$ cat src/rtl/reset_req_sequencer.sv
// Merges power-on, software and error reset requests into one fifo_rst_n pulse and tracks per-domain acknowledges.
// Latency: a request in IDLE lowers fifo_rst_n next cycle; no backpressure, requests arriving while busy are latched and merged.
module reset_req_sequencer #(
    parameter int PULSE_CYCLES   = 16,
    parameter int ACK_TIMEOUT    = 64,
    parameter int HOLDOFF_CYCLES = 8,
    parameter int NUM_DOMAINS    = 2
) (
    input  logic                   clk,
    input  logic                   rst,
    input  logic                   req_sw,
    input  logic                   req_err,
    input  logic [NUM_DOMAINS-1:0] dom_ack,
    output logic                   fifo_rst_n,
    output logic                   busy,
    output logic                   done,
    output logic                   timeout,
    output logic [2:0]             cause
);

    localparam int CNT_W = $clog2(PULSE_CYCLES + ACK_TIMEOUT + HOLDOFF_CYCLES) + 1;

    localparam logic [CNT_W-1:0] CNT_MAX      = '1;
    localparam logic [CNT_W-1:0] PULSE_LAST   = CNT_W'(PULSE_CYCLES - 1);
    localparam logic [CNT_W-1:0] ASSERT_LIMIT = CNT_W'(PULSE_CYCLES - 1 + ACK_TIMEOUT);
    localparam logic [CNT_W-1:0] RELEASE_LAST = CNT_W'(ACK_TIMEOUT - 1);
    localparam logic [CNT_W-1:0] HOLDOFF_LAST = CNT_W'(HOLDOFF_CYCLES - 1);

    typedef enum logic [1:0] {
        ST_IDLE,
        ST_ASSERT,
        ST_RELEASE,
        ST_HOLDOFF
    } state_t;

    state_t                 state_q, state_d;
    logic [CNT_W-1:0]       cnt_q, cnt_d;
    logic [CNT_W-1:0]       cnt_inc;
    logic                   pend_sw_q, pend_sw_d;
    logic                   pend_err_q, pend_err_d;
    logic                   timeout_q, timeout_d;
    logic [2:0]             cause_q, cause_d;
    logic                   fifo_rst_n_q, fifo_rst_n_d;
    logic                   busy_q, busy_d;
    logic                   done_q, done_d;
    logic [NUM_DOMAINS-1:0] ack_meta_q, ack_meta_d;
    logic [NUM_DOMAINS-1:0] ack_s_q, ack_s_d;
    logic                   all_lo;
    logic                   all_hi;
    logic                   start_req;

    // dom_ack is asynchronous to clk: two flops per bit before the FSM looks at it
    always_comb begin
        ack_meta_d = dom_ack;
        ack_s_d    = ack_meta_q;
    end

    assign all_lo    = (ack_s_q == '0);
    assign all_hi    = (ack_s_q == '1);
    assign start_req = pend_sw_q | pend_err_q | req_sw | req_err;
    assign cnt_inc   = (cnt_q == CNT_MAX) ? cnt_q : cnt_q + 1'b1;

    always_comb begin
        state_d    = state_q;
        cnt_d      = cnt_q;
        pend_sw_d  = pend_sw_q | req_sw;
        pend_err_d = pend_err_q | req_err;
        timeout_d  = timeout_q;
        cause_d    = cause_q;

        case (state_q)
            ST_IDLE: begin
                if (start_req) begin
                    state_d    = ST_ASSERT;
                    cause_d    = {pend_err_q | req_err, pend_sw_q | req_sw, 1'b0};
                    pend_sw_d  = 1'b0;
                    pend_err_d = 1'b0;
                    timeout_d  = 1'b0;
                    cnt_d      = '0;
                end
            end
            ST_ASSERT: begin
                cnt_d = cnt_inc;
                if ((cnt_q >= PULSE_LAST) && all_lo) begin
                    state_d = ST_RELEASE;
                    cnt_d   = '0;
                end else if (cnt_q >= ASSERT_LIMIT) begin
                    state_d   = ST_RELEASE;
                    timeout_d = 1'b1;
                    cnt_d     = '0;
                end
            end
            ST_RELEASE: begin
                cnt_d = cnt_inc;
                if (all_hi) begin
                    state_d = ST_HOLDOFF;
                    cnt_d   = '0;
                end else if (cnt_q >= RELEASE_LAST) begin
                    state_d   = ST_HOLDOFF;
                    timeout_d = 1'b1;
                    cnt_d     = '0;
                end
            end
            ST_HOLDOFF: begin
                cnt_d = cnt_inc;
                if (cnt_q >= HOLDOFF_LAST) begin
                    state_d = ST_IDLE;
                    cnt_d   = '0;
                end
            end
            default: begin
                state_d = ST_IDLE;
                cnt_d   = '0;
            end
        endcase

        // Outputs are registered from the next state so they line up with state_q
        fifo_rst_n_d = (state_d != ST_ASSERT);
        busy_d       = (state_d != ST_IDLE);
        done_d       = (state_q == ST_RELEASE) && (state_d == ST_HOLDOFF);
    end

    always_ff @(posedge clk) begin
        if (rst) begin
            state_q      <= ST_ASSERT;
            cnt_q        <= '0;
            pend_sw_q    <= 1'b0;
            pend_err_q   <= 1'b0;
            timeout_q    <= 1'b0;
            cause_q      <= 3'b001;
            fifo_rst_n_q <= 1'b0;
            busy_q       <= 1'b1;
            done_q       <= 1'b0;
            ack_meta_q   <= '1;
            ack_s_q      <= '1;
        end else begin
            state_q      <= state_d;
            cnt_q        <= cnt_d;
            pend_sw_q    <= pend_sw_d;
            pend_err_q   <= pend_err_d;
            timeout_q    <= timeout_d;
            cause_q      <= cause_d;
            fifo_rst_n_q <= fifo_rst_n_d;
            busy_q       <= busy_d;
            done_q       <= done_d;
            ack_meta_q   <= ack_meta_d;
            ack_s_q      <= ack_s_d;
        end
    end

    assign fifo_rst_n = fifo_rst_n_q;
    assign busy       = busy_q;
    assign done       = done_q;
    assign timeout    = timeout_q;
    assign cause      = cause_q;

endmodule
$ cat config.mk
export PLATFORM = asap7
export DESIGN_NAME = reset_req_sequencer
export DESIGN_NICKNAME = d
export VERILOG_FILES = /design/src/rtl/reset_req_sequencer.sv
export SDC_FILE = /design/constraint.sdc
export NUM_CORES = 1
export LEC_CHECK = 0
export ABC_AREA = 1
export BUFFER_PORTS_ARGS = -buffer_cell BUFx2_ASAP7_75t_R
export CORE_MARGIN = 1.2
export CORE_UTILIZATION = 40
export CORNER = TC
export DETAILED_ROUTE_END_ITERATION = 10
export HOLD_SLACK_MARGIN = 5.0
export PLACE_DENSITY = 0.69
export SYNTH_ARGS = -nofsm -noshare
export SYNTH_HDL_FRONTEND = slang
export SYNTH_SLANG_ARGS = --single-unit
$ cat constraint.sdc
# times in ps, capacitances in fF
create_clock -name clk -period 310 [get_ports clk]
set_input_delay 62 -clock clk [delete_from_list [all_inputs] [get_ports clk]]
set_output_delay 62 -clock clk [all_outputs]
set_load 2 [all_outputs]
Word level (Yosys, flattened, before mapping)
Index checks and enable logic that the tools add are counted.
Operators by class
  $add $sub $neg: 1
  order comparisons: 4
  equality and inequality tests: 12
  muxes and demuxes: 25
  bitwise operators: 5
  reductions and logical operators: 8
Operators with widths (number)
  $mux 8: 7
  $pmux 8 s4: 1
  $mux 2: 6
  $ne 2x2->1 const B: 5
  $mux 1: 9
  $add 8x1->8 const B: 1
  $eq 2x2->1 const B: 4
  $eq 8x8->1 const B: 1
  $ge 8x3->1 const B: 1
  $ge 8x4->1 const B: 1
  $ge 8x6->1 const B: 1
  $ge 8x7->1 const B: 1
  $pmux 2 s4: 1
  $reduce_and 6->1: 1
  $or 1x1->1: 5
  $logic_not 2->1: 2
  $pmux 1 s3: 1
  $reduce_bool 3->1: 1
  $eq 2x1->1 const B: 1
  $logic_and 1x1->1: 2
  $ne 2x1->1 const B: 1
  $reduce_and 2->1: 1
  $reduce_bool 2->1: 1
Storage, ports and cells
  register bits after elaboration: 23
  bits of input ports: 6
  output and inout bits: 7
  logic and storage cells: 66

Depth between registers and ports, before layout
Gate-level depths: netlist of run 1.
  word-level depth: 7
  mapped depth: 8
  mapped depth without buffers: 8

Least setup slack after synthesis of run 1
No wires, ideal clock.
  path kind: register to register
  start point: register state_q[1]
  end point: register cnt_q[5]
  setup time: 20.6 ps
  arrival: 222.9 ps
  data required time: 289.4 ps
  setup slack: 66.4 ps
  cell stages (with the launch flop): 9
  buffers on the path: 0
  clock period less this slack: 243.6 ps
  cells stage by stage: DFFHQNx1 -> NAND2x2 -> INVx4 -> NAND2x2 -> NOR2x2 -> INVx4 -> NAND2x1 -> AO21x1 -> AOI21x1
On the way
  word-level cells in the longest chain between the ends: 2
  elaborated cells on any way between the ends: 6
  those cells by class: eq/ne (4); mux (1); reduce/logical (1)
RTL lines
  start: declaration: line 36  | state_t state_q, state_d;
  start signal: assignment: line 137  | state_q <= state_d;
  $eq 2x2->1 (tied with other cells): line 71  | case (state_q)
  $pmux 8 s4 / $ne 2x2->1 (equally long branches)
  end signal: assignment: line 138  | cnt_q <= cnt_d;
  end: declaration: line 37  | logic [CNT_W-1:0] cnt_q, cnt_d;
Several ways; a longest one is shown, not always the timed one.
A chain may end at the register's enable or synchronous reset.

Worst setup path in the final report of run 1
Ends and elaborated chain as after synthesis.

==> results of run 1 <==
==> final cells by class <==
type,count,area [sq um]
timing repair buffer,12,0.875
multi-input combinational,91,9.90
clock inverter,1,0.0729
fill,215,22.6
inverter,25,1.21
clock buffer,3,0.219
sequential,22,6.42
tap,48,1.40
==> cells in the final DEF (no fill, tap or decap) <==
cell type,n
AND2x2,4
AND2x4,1
AND3x1,2
AO21x1,3
AOI21x1,16
BUFx2,15
DFFHQNx1,22
INVx1,22
INVx3,2
INVx4,2
NAND2x1,15
NAND2x2,5
NAND3x1,3
NOR2x1,14
NOR2x2,3
NOR3x2,1
OA21x2,2
OAI21x1,17
OR2x2,3
OR3x1,2
==> routing by layer <==
| metal | GRT usage [%] | up-vias | wire [um] |
|---|---|---|---|
| M1 | - | 465 | - |
| M2 | 9.48 | 569 | 107 |
| M3 | 9.24 | 42 | 125 |
| M4 | 1.92 | 10 | 18 |
| M5 | 1.08 | 0 | 10 |
| M6 | 0 | 0 | 0 |
| M7 | 0 | - | 0 |
==> registers in the layout, indices dropped and copies added, names as in the netlist <==
signal,flops
fifo_rst_n,1
ack_meta_q,2
timeout,1
state_q,2
cnt_q,7
done,1
busy,1
ack_s_q,2
pend_err_q,1
pend_sw_q,1
cause,3
==> worst max-delay path by stage <==
stage / startpoint / to / slack [ps] / depth (start not counted)
2_1_floorplan: state_q[1]$_SDFF_PP0_ / cnt_q[5]$_SDFFE_PP0P_ / 66 / 8
3_3_place_gp: state_q[1]$_SDFF_PP0_ / cnt_q[5]$_SDFFE_PP0P_ / 49 / 8
5_1_grt: state_q[1]$_SDFF_PP0_ / cnt_q[5]$_SDFFE_PP0P_ / 36 / 8
3_5_place_dp: req_err / cnt_q[5]$_SDFFE_PP0P_ / 50 / 8
4_1_cts: state_q[1]$_SDFF_PP0_ / cnt_q[5]$_SDFFE_PP0P_ / 48 / 8
6_report: state_q[1]$_SDFF_PP0_ / cnt_q[5]$_SDFFE_PP0P_ / 47 / 8
==> through the flow <==
step	instance area, sq um	hold slack (ps)	power [W]	std cells	worst slack [ps]
after floorplan	17.6	45.7	0.0000998	139	66.4
after global placement	19.8	45.9	0.000102	198	49.1
after detailed placement	19.8	47.0	0.000102	198	49.9
after CTS	20.1	26.0	0.000138	202	47.8
after global routing	20.1	24.4	0.000140	202	35.8
final	20.1	26.0	0.000137	202	47.5
==> power by group through the flow <==
| stage | Clock, W | Combinational, W | Sequential [W] |
|---|---|---|---|
| floorplan | 0 | 0.00000913 | 0.0000907 |
| global placement | 0 | 0.0000109 | 0.0000908 |
| detailed placement | 0 | 0.0000111 | 0.0000908 |
| CTS | 0.0000394 | 0.0000111 | 0.0000871 |
| global route | 0.0000411 | 0.0000116 | 0.0000872 |
| finish | 0.0000386 | 0.0000109 | 0.0000871 |
==> cell families (layout without fill, tap and decap cells) <==
| logic type | after synthesis | after routing | share of synthesized area, % |
|---|---|---|---|
| AND/OR/NAND/NOR | 53 | 53 | 31.7 |
| AO/OA/AOI/OAI | 38 | 38 | 24.5 |
| buffers and inverters | 26 | 41 | 7.29 |
| flip-flops | 22 | 22 | 36.5 |
==> run metrics, run 1 <==
half-perimeter wire length of the detailed placement result 219 um; Clock Latency Late Sink 51 ps; post-synthesis instance total 139; Reg2Reg Depth 8; clock share of power 28.3%; leakage power of the design 17.8 nW; final core occ 47.1%; total number of vias 1,086; Max Cap Viol 0; post-cts hold buffer count 0; via count of the first global-routing pass 1,101; period utilization 84.7%; top area cells in the synthesized netlist DFFHQNx1 36%, OAI21x1 11%, AOI21x1 11%, NAND2x1 7.5%, NOR2x1 7.0%; worst slew margin relative to its limit 71.7%; beginning of the worst register-to-register path state_q[1]$_SDFF_PP0_; pin count of the biggest net entering global routing 14; syn avg cell area 0.127 sq um; power density over the cells 6800 nW/um^2; reg-to-reg setup timing slack 47 ps; share of synthesized area occupied by flip-flops and latches 36.5%; achievable clock frequency 3810 MHz; Layout Nets about 160; P_sw around 0.000036 W; synthesized area 17.6 sq um; floorplan die height 9.03 um; CTS sink cnt 22; Net Count, Synth 145; post-route DRC violation count 0; Setup TNS Final 0 ps; critical path's largest stage delay between 80 and 90 ps; Worst Hold Launch dom_ack[1]; clk buf depth 2; share of layout cells above drive strength 1 24.7%; Die Span X between 9 and 10 um; post-synth top area share 36.5%; hold path depth 2; Endpoint, Worst Hold ack_meta_q[1]$_SDFF_PP1_; signal arrival time at the worst endpoint ~300 ps; Reg2Reg Capture Point cnt_q[5]$_SDFFE_PP0P_; remaining number of nets flagged by the antenna check after routing 0; full die area just over 80 sq um; async set-reset flop share out of synthesis 0%; count of final setup violators 0; fraction of power spent switching nets a little over a quarter; fraction of power consumed by combinational cells 8.0%; count of boundary I/O pins 13; CTS Buf Count 3; final hold violation count 0; number of port buffers 12; TritonCTS clock tree done; clock-pin slew on the worst setup and hold paths approximately 43 ps; fin. max-slew vios 0; kind of cell with the highest combined delay on the critical path simple AND/OR/NAND/NOR gates; global router's overall resource usage 4.50%; antenna fix cells 0; global placer's final weighted congestion 0.480; synthesis-to-finish area growth 14.2%; leading area contributor after synthesis DFFHQNx1; number of flip-flops and latches in the synthesized netlist 22; WS Path Type reg2reg; count of buffer and inverter cells on the critical path 2; number of DRC markers after the initial detailed-route iteration 17; type of origin of the critical path register; unrepaired setup endpoints after global routing false; crit-path max FO 5; FP Rows 24; First-pass DRT Iterations 2; Slowest cell on crit path DFFHQNx1; slew at the pin with the worst max-slew slack 90.7 ps; postcts setup bufs 0; most used flip-flop cell after synthesis DFFHQNx1; Root Buffer BUFx2; post-detailed-route wirelength per cell 1.29 um; Avg Vias per Cell 5.38; IR drop worst, VDD 0.00179 V; number of distinct library cells after synthesis 20; worst-case clock skew 6.41 ps; status finished, final reports clean; drt total wl 261 um; H-tree lvl count 1; Commonest cells post-synth 22 x DFFHQNx1, 22 x INVx1, 17 x OAI21x1; count of synthesis-stage warnings from yosys 1; path class of the lowest-slack min-delay path in2reg; share of total power in sequential cells between 60% and 70%; Req. time, crit path 349 ps; crit path cell chain NAND2x2, INVx4, NAND2x2, NOR2x2, INVx4, NAND2x1, AO21x1, AOI21x1; starting density of the core roughly two fifths; type of element capturing the critical path register; internal power between 0.0001 and 0.00015 W; post-layout minimum cycle time roughly 260 ps; Gates resized, CTS repair 0; global-route wire length before repair 462 um; GRT Residual Overflow 0; Std-Cell Core Area 42.7 sq um
No activity file was read; power rests on OpenSTA's default activity.
==> run 2: changes to the inputs <==
- clock period: 310 -> 250 ps (I/O delays scaled with it)
==> run metrics, run 2 (synthesis gave the netlist of run 1 again) <==
post-cts hold buffer count 0 (unchanged); total number of vias 1,118 (was 1,086); H-tree lvl count 1 (unchanged); global-route wire length before repair 465 um (was 462 um); Largest register FFs 7 (unchanged); remaining number of nets flagged by the antenna check after routing 0 (unchanged); clock-pin slew on the worst setup and hold paths 36 ps (was 43 ps); achievable clock frequency 4170 MHz (was 3810 MHz); slew at the pin with the worst max-slew slack 84.6 ps (was 90.7 ps); GRT Residual Overflow 0 (unchanged); Gates resized, CTS repair 0 (unchanged); crit-path max FO 4 (was 5); P_sw 0.0000412 W (was 0.0000363 W); CTS sink cnt 22 (unchanged); IR drop worst, VDD 0.00220 V (was 0.00179 V); clock share of power 25.4% (was 28.3%); Req. time, crit path 287 ps (was 349 ps); Post-Layout Inst Area 20.9 sq um (was 20.1 sq um); FP Rows 24 (unchanged); unrepaired setup endpoints after global routing false (unchanged); final hold violation count 0 (unchanged); count of boundary I/O pins 13 (unchanged); number of DRC markers after the initial detailed-route iteration 12 (was 17); post-route DRC violation count 0 (unchanged); signal arrival time at the worst endpoint 277 ps (was 301 ps); Layout Nets 171 (was 161); fraction of power consumed by combinational cells 9.6% (was 8.0%); type of element capturing the critical path register (unchanged); pin count of the biggest net entering global routing 12 (was 14); internal power 0.000124 W (was 0.000100 W); TritonCTS clock tree done (unchanged); worst setup slack after placement 11.6 ps (was 49.9 ps); floorplan die height 9.03 um (unchanged); drt total wl 267 um (was 261 um); fraction of power spent switching nets 24.9% (was 26.5%); power density over the cells 7930 nW/um^2 (was 6800 nW/um^2); Hold Slack 13.4 ps (was 26.0 ps); starting density of the core 41.2% (unchanged); register area 6.42 sq um (unchanged); Filler cells 230 (was 215); count of final setup violators 0 (unchanged); worst-case clock skew 3.96 ps (was 6.41 ps); footprint of the multi-input gates 9.90 sq um (unchanged); period utilization 95.9% (was 84.7%); post-placement cell area 20.6 sq um (was 19.8 sq um); worst slew margin relative to its limit 73.6% (was 71.7%); slack of the critical path 10.2 ps (was 47.5 ps); Max Cap Viol 0 (unchanged); CTS Buf Count 3 (unchanged); status finished, final reports clean (unchanged); Die Span X 9.03 um (unchanged); post-detailed-route wirelength per cell 1.27 um (was 1.29 um); postcts setup bufs 0 (unchanged); global router's overall resource usage 4.53% (was 4.50%); WS Path Type reg2reg (unchanged); antenna fix cells 0 (unchanged); Most flops, register cnt_q (unchanged); share of layout cells above drive strength 1 28.8% (was 24.7%); Placed Cells incl. Taps 207 (was 198); First-pass DRT Iterations 2 (unchanged); via count of the first global-routing pass 1,113 (was 1,101); half-perimeter wire length of the detailed placement result 235 um (was 219 um); Root Buffer BUFx2 (unchanged); Std-Cell Core Area 42.7 sq um (unchanged); path class of the lowest-slack min-delay path in2reg (unchanged); Avg Vias per Cell 5.30 (was 5.38); clk buf depth 2 (unchanged); Setup TNS Final 0 ps (unchanged); fin. max-slew vios 0 (unchanged); post-layout minimum cycle time 240 ps (was 263 ps); share of total power in sequential cells 64.9% (was 63.7%); Clock Latency Late Sink 47 ps (was 51 ps); synthesis-to-finish area growth 18.7% (was 14.2%); leading cell types in the layout, fill and taps excluded 22 x INVx1, 22 x DFFHQNx1, 17 x OAI21x1 (unchanged); full die area 81.6 sq um (unchanged); number of port buffers 12 (unchanged); type of origin of the critical path register (unchanged); global placer's final weighted congestion 0.477 (was 0.480); final cell count without fillers 211 (was 202); leakage power of the design 19.4 nW (was 17.8 nW)
-- run 2: cell type report --
class                      instances  area share (%)
clock buffer                       3            1.05
inverter                          25            5.79
multi-input combinational         91            47.4
sequential                        22            30.7
tap                               48            6.70
timing repair buffer              22            8.37
-- run 2: metrics by stage --
stage               utilization (%)  total power, W
floorplan                         -        0.000124
detailed placement             48.2        0.000128
global placement               48.2        0.000128
finish                         48.9        0.000166
global route                   48.9        0.000171
CTS                            48.7        0.000167
-- run 2: power by group through the flow --
| stage | combinational (W) | clock [W] | sequential [W] |
|---|---|---|---|
| floorplan | 0.0000113 | 0 | 0.000112 |
| global placement | 0.0000153 | 0 | 0.000112 |
| detailed placement | 0.0000154 | 0 | 0.000112 |
| CTS | 0.0000154 | 0.0000441 | 0.000108 |
| global route | 0.0000169 | 0.0000462 | 0.000108 |
| finish | 0.0000160 | 0.0000421 | 0.000108 |
-- run 2: worst max-delay path: stages, from the launching register on --
cell	delay [ps]
DFFHQNx1	70
NAND2x1	37
NOR2x2	23
NAND3x1	27
OAI21x1	31
INVx3	19
NAND2x2	13
NAND2x2	10
-- run 2: path summary, 6_finish.rpt --
check,start,to,slack (ps),depth (start not counted)
setup / recovery,cnt_q[5]$_SDFFE_PP0P_,fifo_rst_n$_SDFF_PP0_,10,7
hold / removal,rst,done$_SDFF_PP0_,13,2
setup reg to reg,cnt_q[5]$_SDFFE_PP0P_,fifo_rst_n$_SDFF_PP0_,10,7
hold reg to reg,ack_meta_q[1]$_SDFF_PP1_,ack_s_q[1]$_SDFF_PP1_,46,1
-- run 2: metal layers --
layer	GRT usage [%]	routed length (um)
M6	0	0
M3	9.56	132
M7	0	0
M4	1.66	17
M5	0.972	9
M2	9.61	107
==> run 3: changes to the inputs <==
==> constraint.sdc (replaced) <==
# times in ps, capacitances in fF
create_clock -name clk -period 250 [get_ports clk]
set_input_delay 75 -clock clk [delete_from_list [all_inputs] [get_ports clk]]
set_output_delay 75 -clock clk [all_outputs]
set_load 2 [all_outputs]
==> run metrics, run 3 (synthesis gave the netlist of run 1 again) <==
status finished, final reports clean (unchanged); pin count of the biggest net entering global routing 13 (was 12); IR drop worst, VDD 0.00301 V (was 0.00220 V); crit path cell chain NOR2x2, NAND2x2, OAI21x1, OAI21x1, AND2x4, NAND2x2, NAND2x2 (was NAND2x1, NOR2x2, NAND3x1, OAI21x1, INVx3, NAND2x2, NAND2x2); clock share of power 29.5% (was 25.4%); TritonCTS clock tree done (unchanged); Avg Vias per Cell 5.25 (was 5.30); WS Path Type reg2reg (unchanged); Placed Cells incl. Taps 210 (was 207); worst slew margin relative to its limit 74.1% (was 73.6%); Largest register FFs 7 (unchanged); unrepaired setup endpoints after global routing false (unchanged); Die Span X 9.03 um (unchanged); cell occurring most often along the worst timing path NAND2x2 (unchanged); Slowest cell on crit path DFFHQNx1 (unchanged); final hold violation count 0 (unchanged); floorplan die height 9.03 um (unchanged); kind of cell with the highest combined delay on the critical path simple AND/OR/NAND/NOR gates (unchanged); internal power 0.000132 W (was 0.000124 W); hold path depth 2 (unchanged); share of layout cells above drive strength 1 30.5% (was 28.8%); power density over the cells 8270 nW/um^2 (was 7930 nW/um^2); count of boundary I/O pins 13 (unchanged); M4 wirelength from detailed routing 19 um (was 17 um); crit-path max FO 5 (was 4); via count of the first global-routing pass 1,188 (was 1,113); slew at the pin with the worst max-slew slack 82.7 ps (was 84.6 ps); total number of vias 1,128 (was 1,118); antenna fix cells 0 (unchanged); global router's overall resource usage 4.91% (was 4.53%); number of port buffers 12 (unchanged); number of cells on the critical path 7 (unchanged); starting density of the core 41.2% (unchanged); Setup TNS Final 0 ps (unchanged); reg-to-reg setup timing slack 12 ps (was 10 ps); clock-pin slew on the worst setup and hold paths 38 ps (was 36 ps); Most flops, register cnt_q (unchanged); worst-case clock skew 4.06 ps (was 3.96 ps); sum of internal, switching and leakage power 0.000176 W (was 0.000166 W); uppermost routed layer M5 (unchanged); Hold Slack 36.9 ps (was 13.4 ps); period utilization 95.1% (was 95.9%); CTS sink cnt 22 (unchanged); GRT Residual Overflow 0 (unchanged); global placer's final weighted congestion 0.477 (about the same); slack of the critical path 12.2 ps (was 10.2 ps); Req. time, crit path 285 ps (was 287 ps); Clock Latency Late Sink 48 ps (was 47 ps); Max Cap Viol 0 (unchanged); CTS Buf Count 3 (unchanged); First-pass DRT Iterations 3 (was 2); post-layout minimum cycle time 238 ps (was 240 ps); P_sw 0.0000444 W (was 0.0000412 W); fin. max-slew vios 0 (unchanged); achievable clock frequency 4210 MHz (was 4170 MHz); Layout Nets 174 (was 171); WL M3 147 um (was 132 um); count of buffer and inverter cells on the critical path 0 (was 1); number of DRC markers after the initial detailed-route iteration 7 (was 12); post-detailed-route wirelength per cell 1.32 um (was 1.27 um); post-route DRC violation count 0 (unchanged); global-route wire length before repair 505 um (was 465 um); critical path's largest stage delay 69 ps (was 70 ps); full die area 81.6 sq um (unchanged); worst setup slack after placement 12.6 ps (was 11.6 ps); Root Buffer BUFx2 (unchanged); leading cell types in the layout, fill and taps excluded 22 x INVx1, 22 x DFFHQNx1, 17 x OAI21x1 (unchanged); type of origin of the critical path register (unchanged); H-tree lvl count 1 (unchanged); drt total wl 284 um (was 267 um); remaining number of nets flagged by the antenna check after routing 0 (unchanged); Std-Cell Core Area 42.7 sq um (unchanged); fraction of power consumed by combinational cells 9.4% (was 9.6%); clk buf depth 2 (unchanged); synthesis-to-finish area growth 20.9% (was 18.7%); leakage power of the design 20.2 nW (was 19.4 nW); final cell count without fillers 215 (was 211); Reg2Reg Depth 7 (unchanged); FP Rows 24 (unchanged); share of total power in sequential cells 61.1% (was 64.9%); type of element capturing the critical path register (unchanged); half-perimeter wire length of the detailed placement result 236 um (was 235 um); M2 layer wirelength in the final routing 109 um (was 107 um); path class of the lowest-slack min-delay path in2reg (unchanged); signal arrival time at the worst endpoint 273 ps (was 277 ps); fraction of power spent switching nets 25.2% (was 24.9%); count of final setup violators 0 (unchanged); Gates resized, CTS repair 0 (unchanged)
==> run 3: power by group through the flow <==
stage / Combinational, W / Clock, W / Sequential (W)
after floorplan: 0.0000113 / 0 / 0.000112
after detailed placement: 0.0000157 / 0 / 0.000112
after global routing: 0.0000173 / 0.0000548 / 0.000108
final: 0.0000165 / 0.0000519 / 0.000108
after CTS: 0.0000158 / 0.0000528 / 0.000108
after global placement: 0.0000154 / 0 / 0.000112
==> run 3: worst paths after layout <==
check,start,end
setup reg to reg,cnt_q[0]$_SDFFE_PP0P_,fifo_rst_n$_SDFF_PP0_
hold / removal,rst,done$_SDFF_PP0_
hold reg to reg,ack_meta_q[0]$_SDFF_PP1_,ack_s_q[0]$_SDFF_PP1_
setup / recovery,cnt_q[0]$_SDFFE_PP0P_,fifo_rst_n$_SDFF_PP0_
==> run 3: area by class of cell <==
cell class,count,area [sq um]
Clock buffer,4,0.335
Fill cell,216,21.4
Inverter,25,1.21
Multi-Input combinational cell,91,9.90
Sequential cell,22,6.42
Tap cell,48,1.40
Timing Repair Buffer,25,2.01
==> run 3: what timing repair did <==
action	CTS	global route
setup endpoints to repair	0	1
setup buffers	0	1
hold buffers	0	0
==> run 3: metal layers <==
metal  global-route usage (%)  vias to the layer above
M3                       10.7                       28
M7                          0                        -
M5                      0.864                        0
M4                       2.23                        8
M2                       9.83                      601
M6                          0                        0
M1                          -                      491
==> run 3: metrics by stage <==
stage          area [sq um]  util (%)
5_1_grt                21.3      49.8
6_report               21.3      49.8
4_1_cts                21.2      49.6
3_5_place_dp           20.8      48.8
3_3_place_gp           20.8      48.8
2_1_floorplan          17.6         -
